`src/rtl/cam_pkg.sv`:
```
// Shared widths and enumerations for the CAM sequencer/arbiter.
package cam_pkg;

  localparam int CAM_DW    = 7;
  localparam int CAM_DEPTH = 16;
  localparam int CAM_IW    = 4;

  typedef enum logic [2:0] {
    INIT,
    IDLE,
    WRITE,
    SEARCH,
    WAIT,
    RESP
  } state_t;

  typedef enum logic {
    REQ_WR,
    REQ_SR
  } req_t;

endpackage

```
`src/rtl/cam_prio_enc.sv`:
```
// Lowest-index priority encoder with any/multi flags over a match vector.
module cam_prio_enc #(
  parameter int DEPTH = 16,
  parameter int IW    = 4
) (
  input  logic [DEPTH-1:0] vec,
  output logic [IW-1:0]    idx,
  output logic             any,
  output logic             multi
);

  always_comb begin
    idx = '0;
    // Scan downward so the lowest set bit is the last one assigned.
    for (int i = DEPTH - 1; i >= 0; i--) begin
      if (vec[i]) idx = IW'(i);
    end
  end

  assign any   = |vec;
  assign multi = |(vec & (vec - DEPTH'(1)));

endmodule

```
`src/rtl/cam_ctrl.sv`:
```
// Sequencer and round-robin arbiter in front of a 16x7 CAM.
// Optional write deduplication is enabled with `define CAM_CTRL_DEDUP_EN.
//
// state  | meaning
// INIT   | CAM reset held low for two clocks after rst
// IDLE   | arbitrate write/search requesters
// WRITE  | cam_we pulse, advance write pointer and valid mask
// SEARCH | key on cam_content, CAM compares this cycle
// WAIT   | cam_found valid, capture masked result
// RESP   | hold result until rsp_ready
module cam_ctrl
  import cam_pkg::*;
#(
  parameter int DW    = CAM_DW,
  parameter int DEPTH = CAM_DEPTH,
  parameter int IW    = CAM_IW
) (
  input  logic             clk,
  input  logic             rst,
  input  logic             wr_valid,
  output logic             wr_ready,
  input  logic [DW-1:0]    wr_data,
  output logic             wr_dup,
  input  logic             sr_valid,
  output logic             sr_ready,
  input  logic [DW-1:0]    sr_key,
  output logic             rsp_valid,
  input  logic             rsp_ready,
  output logic             rsp_hit,
  output logic             rsp_multi,
  output logic [IW-1:0]    rsp_index,
  output logic [DEPTH-1:0] rsp_mask,
  output logic             cam_rst_n,
  output logic             cam_we,
  output logic [DW-1:0]    cam_content,
  input  logic [DEPTH-1:0] cam_found,
  output logic [IW:0]      occupancy
);

  state_t           state;
  req_t             rr_last;
  logic [DEPTH-1:0] wr_ptr;
  logic [DEPTH-1:0] valid_mask;
  logic             init_cnt;
  logic             grant_wr;
  logic             grant_sr;
  logic [DEPTH-1:0] masked;
  logic [IW-1:0]    enc_idx;
  logic             enc_any;
  logic             enc_multi;

`ifdef CAM_CTRL_DEDUP_EN
  logic             dedup_op;
`endif

  always_comb begin
    grant_wr = 1'b0;
    grant_sr = 1'b0;
    if (state == IDLE) begin
      if (wr_valid && sr_valid) begin
        if (rr_last == REQ_SR) grant_wr = 1'b1;
        else                   grant_sr = 1'b1;
      end else if (wr_valid) begin
        grant_wr = 1'b1;
      end else if (sr_valid) begin
        grant_sr = 1'b1;
      end
    end
  end

  assign wr_ready = grant_wr;
  assign sr_ready = grant_sr;

  // Entries never written still hold the CAM's reset value and must not match.
  assign masked = cam_found & valid_mask;

  cam_prio_enc #(
    .DEPTH (DEPTH),
    .IW    (IW)
  ) u_prio_enc (
    .vec   (masked),
    .idx   (enc_idx),
    .any   (enc_any),
    .multi (enc_multi)
  );

`ifndef CAM_CTRL_DEDUP_EN
  assign wr_dup = 1'b0;
`endif

  always_ff @(posedge clk or posedge rst) begin
    if (rst) begin
      state       <= INIT;
      rr_last     <= REQ_SR;
      wr_ptr      <= DEPTH'(1);
      valid_mask  <= '0;
      occupancy   <= '0;
      init_cnt    <= 1'b1;
      cam_rst_n   <= 1'b0;
      cam_we      <= 1'b0;
      cam_content <= '0;
      rsp_valid   <= 1'b0;
      rsp_hit     <= 1'b0;
      rsp_multi   <= 1'b0;
      rsp_index   <= '0;
      rsp_mask    <= '0;
`ifdef CAM_CTRL_DEDUP_EN
      dedup_op    <= 1'b0;
      wr_dup      <= 1'b0;
`endif
    end else begin
`ifdef CAM_CTRL_DEDUP_EN
      wr_dup <= 1'b0;
`endif
      case (state)
        INIT: begin
          cam_we      <= 1'b0;
          cam_content <= '0;
          if (init_cnt == 1'b0) begin
            cam_rst_n <= 1'b1;
            state     <= IDLE;
          end else begin
            init_cnt <= 1'b0;
          end
        end

        IDLE: begin
          if (grant_wr) begin
            cam_content <= wr_data;
            if (sr_valid) rr_last <= REQ_WR;
`ifdef CAM_CTRL_DEDUP_EN
            dedup_op <= 1'b1;
            state    <= SEARCH;
`else
            cam_we <= 1'b1;
            state  <= WRITE;
`endif
          end else if (grant_sr) begin
            cam_content <= sr_key;
            if (wr_valid) rr_last <= REQ_SR;
`ifdef CAM_CTRL_DEDUP_EN
            dedup_op <= 1'b0;
`endif
            state <= SEARCH;
          end
        end

        WRITE: begin
          cam_we      <= 1'b0;
          cam_content <= '0;
          valid_mask  <= valid_mask | wr_ptr;
          wr_ptr      <= {wr_ptr[DEPTH-2:0], wr_ptr[DEPTH-1]};
          if (occupancy != (IW+1)'(DEPTH)) occupancy <= occupancy + 1'b1;
          state       <= IDLE;
        end

        SEARCH: begin
          state <= WAIT;
        end

        WAIT: begin
`ifdef CAM_CTRL_DEDUP_EN
          if (dedup_op) begin
            if (enc_any) begin
              wr_dup      <= 1'b1;
              cam_content <= '0;
              state       <= IDLE;
            end else begin
              cam_we <= 1'b1;
              state  <= WRITE;
            end
          end else begin
`else
          begin
`endif
            rsp_mask    <= masked;
            rsp_hit     <= enc_any;
            rsp_multi   <= enc_multi;
            rsp_index   <= enc_idx;
            rsp_valid   <= 1'b1;
            cam_content <= '0;
            state       <= RESP;
          end
        end

        RESP: begin
          if (rsp_ready) begin
            rsp_valid <= 1'b0;
            state     <= IDLE;
          end
        end

        default: state <= INIT;
      endcase
    end
  end

endmodule

```
`config.mk`:
```
export PLATFORM = ihp-sg13g2
export DESIGN_NAME = cam_ctrl
export DESIGN_NICKNAME = d
export VERILOG_FILES = /design/src/rtl/cam_pkg.sv /design/src/rtl/cam_prio_enc.sv /design/src/rtl/cam_ctrl.sv
export SDC_FILE = /design/constraint.sdc
export NUM_CORES = 1
export LEC_CHECK = 0
export ABC_CLOCK_PERIOD_IN_PS = 2400
export BUFFER_PORTS_ARGS = -buffer_cell sg13g2_buf_2
export CAP_MARGIN = 40
export CORE_MARGIN = 22
export CORE_UTILIZATION = 50
export DETAILED_ROUTE_END_ITERATION = 10
export GPL_ROUTABILITY_DRIVEN = 1
export GPL_TIMING_DRIVEN = 0
export PLACE_DENSITY = 0.76
export SLEW_MARGIN = 10
export SYNTH_ARGS = -nofsm -noshare
export SYNTH_HDL_FRONTEND = slang
export SYNTH_SLANG_ARGS = --single-unit
```
`constraint.sdc`:
```
create_clock -name clk -period 2.4 [get_ports clk]
set_input_delay 0.72 -clock clk [delete_from_list [all_inputs] [get_ports clk]]
set_output_delay 0.72 -clock clk [all_outputs]
set_load 0.03 [all_outputs]
```
==> results of run 1 <==
[power breakdown]
group	total, W	internal, W	switching (W)
Sequential	0.00231	0.00215	0.000155
Clock	0.000826	0.000509	0.000317
Combinational	0.00105	0.000421	0.000633
Total	0.00419	0.00308	0.00110
[worst max-delay path, cell delays in order]
cell	delay, ns
buf_2	0.07
nand2_1	0.04
nand3_1	0.08
buf_2	0.10
buf_1	0.15
inv_2	0.12
buf_2	0.15
[per-stage QoR]
step | TNS, ns | hold slack [ns] | cell area (µm²) | total power [W] | utilization
2_1_floorplan | 0 | 0.2587 | 5980 | 0.002991 | -
5_1_grt | 0 | 0.2962 | 7249 | 0.004377 | 0.6285
4_1_cts | 0 | 0.2853 | 7249 | 0.004216 | 0.6285
3_5_place_dp | 0 | 0.2763 | 6824 | 0.003387 | 0.5917
6_report | 0 | 0.2808 | 7249 | 0.004189 | 0.6285
3_3_place_gp | -19.57 | 0.2712 | 6643 | 0.003313 | 0.5760
[layout by cell type (no fill, tap or decap), drive strengths merged]
cell	instances
mux2	15
nor2	9
dfrbpq	74
buf	129
inv	17
nor3	4
nor4	3
or2	5
o21ai	29
nand2b	6
nor2b	3
nand2	53
nand4	4
tielo	1
nand3	17
a21o	27
a221oi	3
a21oi	21
a22oi	7
xnor2	5
and3	1
and2	4
[per-layer routing]
metal,routed length [µm],global-route usage,vias up
Metal5,0,0,-
Metal3,4786,0.1026,85
Metal2,6695,0.1910,1181
Metal4,554,0,0
Metal1,-,-,1396
[kinds of logic (layout without fill, tap and decap cells)]
family | Yosys count | after routing | share of synthesized area
AOI/OAI and AO/OA | 87 | 87 | 0.1532
DFF | 74 | 74 | 0.6062
muxes | 15 | 15 | 0.04551
xor gates and xnor gates | 5 | 5 | 0.01214
buffers and inverters | 25 | 146 | 0.03095
other | 1 | 1 | 0.001214
and+or+nand+nor | 109 | 109 | 0.1508
[registers in the layout, indices dropped and copies added, names as in the netlist]
signal       count
rsp_valid        1
rsp_index        4
valid_mask      16
rsp_mask        16
cam_content      7
state            3
rsp_multi        1
rsp_hit          1
cam_rst_n        1
occupancy        5
rr_last          1
wr_ptr          16
init_cnt         1
cam_we           1
[synth_stat cells]
master	count
a21o_1	27
a21oi_1	21
a221oi_1	3
a22oi_1	7
and2_1	4
and3_1	1
buf_1	5
buf_2	8
buf_4	1
dfrbpq_1	74
inv_1	10
inv_2	1
mux2_1	15
nand2_1	53
nand2b_1	6
nand3_1	17
nand4_1	4
nor2_1	8
nor2_2	1
nor2b_1	2
nor2b_2	1
nor3_1	4
nor4_1	3
o21ai_1	29
or2_1	4
or2_2	1
tielo	1
xnor2_1	5
[how the worst min path moves through the flow]
| stage | end | cells after the start | startpoint | slack [ns] |
|---|---|---|---|---|
| floorplan | wr_ptr[0]$_DFFE_PP1P_ | 1 | wr_ptr[15]$_DFFE_PP0P_ | 0.26 |
| global placement | rsp_mask[0]$_DFFE_PP0P_ | 2 | rsp_mask[0]$_DFFE_PP0P_ | 0.27 |
| detailed placement | valid_mask[7]$_DFFE_PP0P_ | 1 | valid_mask[7]$_DFFE_PP0P_ | 0.28 |
| CTS | valid_mask[7]$_DFFE_PP0P_ | 1 | valid_mask[7]$_DFFE_PP0P_ | 0.29 |
| global route | valid_mask[7]$_DFFE_PP0P_ | 1 | valid_mask[7]$_DFFE_PP0P_ | 0.30 |
| finish | rsp_mask[13]$_DFFE_PP0P_ | 2 | rsp_mask[13]$_DFFE_PP0P_ | 0.28 |
[layout make-up]
type / instances / area [µm²]
Clock buffer: 17 / 391.9
Clock inverter: 6 / 32.66
Sequential cell: 74 / 3625
Tie cell: 1 / 7.258
Timing Repair Buffer: 98 / 843.7
Buffer: 14 / 123.4
Multi-Input combinational cell: 216 / 2163
Fill cell: 581 / 4284
Inverter: 11 / 61.69
==> out/metrics.cfg, run 1 <==
[timing]
drv_fanout = 1
post-route-period-util = 0.8983
finClkSkew_ns = 0.007962
hold_viol = 0
fmax_mhz = 463.8
tightest_slew_ns = 0.2870
fin_ws_ns = 0.2441
maxSlewHeadroom = 0.8855
rsz0062_at_grt = false
fin_crit_ns = 2.156
slew_viol_final = 0
setup-violations-final = 0

[synth]
synth.net_count = 351
synth_top_area_share = 0.6062
ys_types = 28
syn_area_um2 = 5980
synth_seq_cells = 74
postSynthCellCount = 316
yosys.area.top_type = dfrbpq_1
synth_area_leaders = dfrbpq_1 61%, nand2_1 6.4%, a21o_1 5.7%
yosysWarnings = 1
ys_seq_area_frac = 0.6062
syn_area_per_cell_um2 = 18.92

[global_route]
grt-ovfl-total = 0
grt_pass1_vias = 2774
grt_usage = 0.07071
grt_pass1_wl_um = 18590
antenna_found_initial = 0
grt_max_degree = 17

[detailed_routing]
drt-total-wl_um = 12040
routedWlPerCell_um = 27.54
vias = 2662
drc = 0
initialDrtViolationCount = 205
via_per_inst = 6.092
ant_nets = 0
drt-pass1-iter-count = 4

[setup_path]
end_kind = primary output
cp_max_fo = 8
cp-start-kind = input pin
crit_start = sr_valid
worstSetupPathType = in2out
ff2ff_setup_slack_ns = 0.90
cp.required_ns = 1.68
crit_end = wr_ready
rr_startpoint = state[0]$_DFFE_PP0P_
r2r_end = wr_ptr[6]$_DFFE_PP0P_
worst-r2r-cell-count = 8
arrival_ns = 1.44

[clocking]
cts_root_buf = buf_4
tritoncts = done
post-cts-setup-buffers = 0
cts_hold_buf = 0
clk_pin_slew_ns = 0.03
clock_latency_ns = 0.33
postCtsResizedCells = 0
h-tree-depth = 4
cts.path.max_buffers = 2
clkSinkCount = 74
cts_buffers = 17

[floorplanning]
rows = 28
dieHeight_um = 153.4
fp.dieW_um = 153.4
core_area_um2 = 11530
start_util = 0.5186
taps = 0
ios = 75
die_area_um2 = 23520

[run_status]
violations = fanout limit
status = complete, but fails checks

[placed_design]
place_ws_ns = 0.2385
place_inst = 414
portBuffers = 73
globalplace.congestion = 0.5194
dp_hpwl_um = 9579

[cells_and_area]
drive_above_1_share = 0.2357
final_nets = 468
fin_cells = 437
area_growth_pct = 21.21
antennaDiodeCount = 0

[hold_path]
hold_path_class = reg2reg

[power]
ir_worst_vdd_mv = 5.807
p_leak_nw = 315.0
p_per_area_nw_per_um2 = 577.9

[job]
maxCapViolCount = 0

No activity file was read; power rests on OpenSTA's default activity.
==> run 2, diff against run 1 <==
- CORE_MARGIN: 22 -> not set
- PLACE_DENSITY: 0.76 -> 0.75
- SYNTH_HIERARCHICAL: not set -> 1
==> run 2 against run 1 <==
The flow still finishes with violations (fanout limit). Maximum frequency up 2.0%. Critical path depth down 1. Setup slack better by 0.043 ns. Final cell count down 5.5%. Global-route usage up 0.29 points. Utilization down 1.9 points. Critical path type unchanged. Critical endpoint unchanged.
==> out/metrics.cfg, run 2 <==
[run_status]
status = complete, but fails checks
violations = fanout limit

[timing]
finClkSkew_ns = 0.003308  ; -0.004654 ns
fmax_mhz = 473.2  ; +2.0%
tightest_slew_ns = 0.2980  ; +0.01096 ns
slew_viol_final = 0  ; unchanged
fin_crit_ns = 2.113  ; -0.04281 ns
hold_viol = 0  ; unchanged
post-route-period-util = 0.8805  ; -0.01784
setup-violations-final = 0  ; unchanged
drv_fanout = 1  ; unchanged
maxSlewHeadroom = 0.8811  ; -0.004373
rsz0062_at_grt = false

[synth]
synth_area_leaders = dfrbpq_1 59%, mux2_1 13%, a21o_1 3.9%
synth.most_common_cell = dfrbpq_1
synth_flop_cell = dfrbpq_1
synth_compound_area_frac = 0.1009  ; -0.05231
synth_seq_cells = 74  ; unchanged
synth_top_area_share = 0.5859  ; -0.02029
yosys.area_share.simple = 0.1282  ; -0.02264
synth_xor_area_frac = 0.01173  ; -0.0004061
muxShareOfSynthArea = 0.1261  ; +0.08059
ys_types = 33  ; +18%
synth_commonest_cells = 74 x dfrbpq_1, 43 x mux2_1, 25 x inv_1, 23 x and2_1, 22 x o21ai_1
synth_comb_area_leader = simple AND/OR/NAND/NOR gates
ys_seq_area_frac = 0.5859  ; -0.02029
syn_area_um2 = 6187  ; +3.5%
yosysWarnings = 4  ; +3
yosys.area.top_type = dfrbpq_1
synth.net_count = 333  ; -5.1%
syn_area_per_cell_um2 = 20.76  ; +9.7%
postSynthCellCount = 298  ; -5.7%

[hold_path]
hold_path_class = reg2reg

[power]
ir_worst_vdd_mv = 9.714  ; +67%
p_switching_w = 0.0009589  ; -13%
switching_share = 0.2384  ; -0.02532
power_frac_seq = 0.559  ; +0.008
power_frac_comb = 0.235  ; -0.017
p_per_area_nw_per_um2 = 542.8  ; -6.1%
clock_power_share = 0.206  ; +0.009
p_leak_nw = 346.4  ; +9.9%
p_int_w = 0.003064  ; -0.67%

[setup_path]
worstSetupPathType = in2out
cp_common_cell = buf_2
cp_slowest_stage_delay_ns = 0.22  ; +0.07 ns
worstPathCellList = buf_2 -> inv_1 -> a21oi_2 -> buf_1 -> and2_1 -> buf_2
arrival_ns = 1.39  ; -0.05 ns
cp_slowest_cell = buf_1
critPathBufInv = 4  ; -1
cp-start-kind = input pin
cp.required_ns = 1.68  ; about the same
cp_max_fo = 8  ; unchanged
cpLargestDelayFamily = buffers and inverters
end_kind = primary output

[clocking]
cts_hold_buf = 0  ; unchanged
tritoncts = done
post-cts-setup-buffers = 0  ; unchanged
cts.path.max_buffers = 2  ; unchanged
clk_pin_slew_ns = 0.03  ; about the same
cts_root_buf = buf_4
h-tree-depth = 4  ; unchanged
postCtsResizedCells = 0  ; unchanged
clkSinkCount = 74  ; unchanged
clock_latency_ns = 0.33  ; about the same
cts_buffers = 17  ; unchanged

[job]
maxCapViolCount = 0  ; unchanged

[cells_and_area]
fin_util = 0.6098  ; -0.01875
reg.largest.list = rsp_mask (16), valid_mask (16), wr_ptr (16)
postLayoutCellArea_um2 = 7412  ; +2.3%
area_growth_pct = 19.79
final_cell_mix = 74 x buf_2, 74 x dfrbpq_1, 43 x mux2_1
final_nets = 444  ; -5.1%
drive_above_1_share = 0.2615  ; +0.02580
antennaDiodeCount = 0  ; unchanged

[global_route]
grt_usage = 0.07363  ; +0.002928
grt-ovfl-total = 0  ; unchanged
antenna_found_initial = 0  ; unchanged
grt_pass1_vias = 2620  ; -5.6%
grt_max_degree = 17  ; unchanged
grt_pass1_wl_um = 17560  ; -5.5%

[detailed_routing]
ant_nets = 0  ; unchanged
wl_metal3_um = 4307  ; -10%
highest_layer = Metal4
metal4_length_um = 234  ; -58%
routedWlPerCell_um = 26.56  ; -3.6%
drc = 0  ; unchanged
vias = 2448  ; -8.0%
drt-total-wl_um = 10970  ; -8.8%
wl_metal2_um = 6429  ; -4.0%
via_per_inst = 5.927  ; -2.7%
initialDrtViolationCount = 155  ; -24%
drt-pass1-iter-count = 4  ; unchanged

[placed_design]
post_dp_cell_area_um2 = 6987  ; +2.4%
dp_hpwl_um = 8609  ; -10%
globalplace.congestion = 0.4562  ; -12%
portBuffers = 73  ; unchanged

[floorplanning]
rows = 29  ; +3.6%
dieHeight_um = 146.2  ; -4.6%
fp.dieW_um = 146.2  ; -4.6%
taps = 0  ; unchanged
core_area_um2 = 12150  ; +5.4%
die_area_um2 = 21390  ; -9.1%
ios = 75  ; unchanged
start_util = 0.5090  ; -0.009534

run 2: final timing paths:
path,start,to,slack (ns),cells past startpoint
worst max-delay path,wr_valid,wr_ready,0.29,6
worst min-delay path,valid_mask[5]$_DFFE_PP0P_,valid_mask[5]$_DFFE_PP0P_,0.28,1
worst max register to register,state[1]$_DFFE_PP0P_,rsp_mask[15]$_DFFE_PP0P_,1.00,7
worst min register to register,valid_mask[5]$_DFFE_PP0P_,valid_mask[5]$_DFFE_PP0P_,0.28,1
max in group asynchronous,rst,rsp_hit$_DFFE_PP0P_,1.10,5
min in group asynchronous,rst,valid_mask[6]$_DFFE_PP0P_,0.97,4
run 2: layout make-up:
class | count | area [µm²]
tie | 1 | 7.258
clock inverter | 6 | 32.66
clock buffer | 17 | 391.9
inverter | 25 | 136.1
buffer | 8 | 148.8
fill | 620 | 4743
multi-input combinational | 190 | 2270
sequential | 74 | 3625
timing repair buffer | 92 | 800.2
run 2: power by group through the flow:
| stage | Sequential, W | Combinational, W | Clock [W] |
|---|---|---|---|
| 6_report | 0.00225 | 0.000945 | 0.000829 |
| 3_5_place_dp | 0.00227 | 0.000955 | 0 |
| 3_3_place_gp | 0.00227 | 0.000915 | 0 |
| 4_1_cts | 0.00225 | 0.000956 | 0.000847 |
| 5_1_grt | 0.00228 | 0.00103 | 0.000899 |
| 2_1_floorplan | 0.00238 | 0.000543 | 0 |
run 2: routing by layer:
layer	track usage	vias to the layer above
Metal5	0	-
Metal4	0.0008637	0
Metal1	-	1306
Metal2	0.2054	1080
Metal3	0.1014	62
run 2: cells by family (layout without fill, tap and decap cells):
family          after synthesis  count (layout)
compound gates               59              59
xor+xnor                      5               5
buf+inv                      33             148
flops                        74              74
mux                          43              43
other cells                   1               1
simple gates                 83              83
run 2: per-stage QoR:
stage	worst slack, ns	hold slack, ns	setup TNS, ns	total power [W]	std cells
2_1_floorplan	0.1843	0.2586	0	0.002927	298
3_3_place_gp	-0.2805	0.2700	-19.43	0.003183	371
3_5_place_dp	0.2748	0.2746	0	0.003225	390
4_1_cts	0.2741	0.2847	0	0.004057	413
5_1_grt	0.2166	0.2910	0	0.004213	413
6_report	0.2869	0.2812	0	0.004023	413
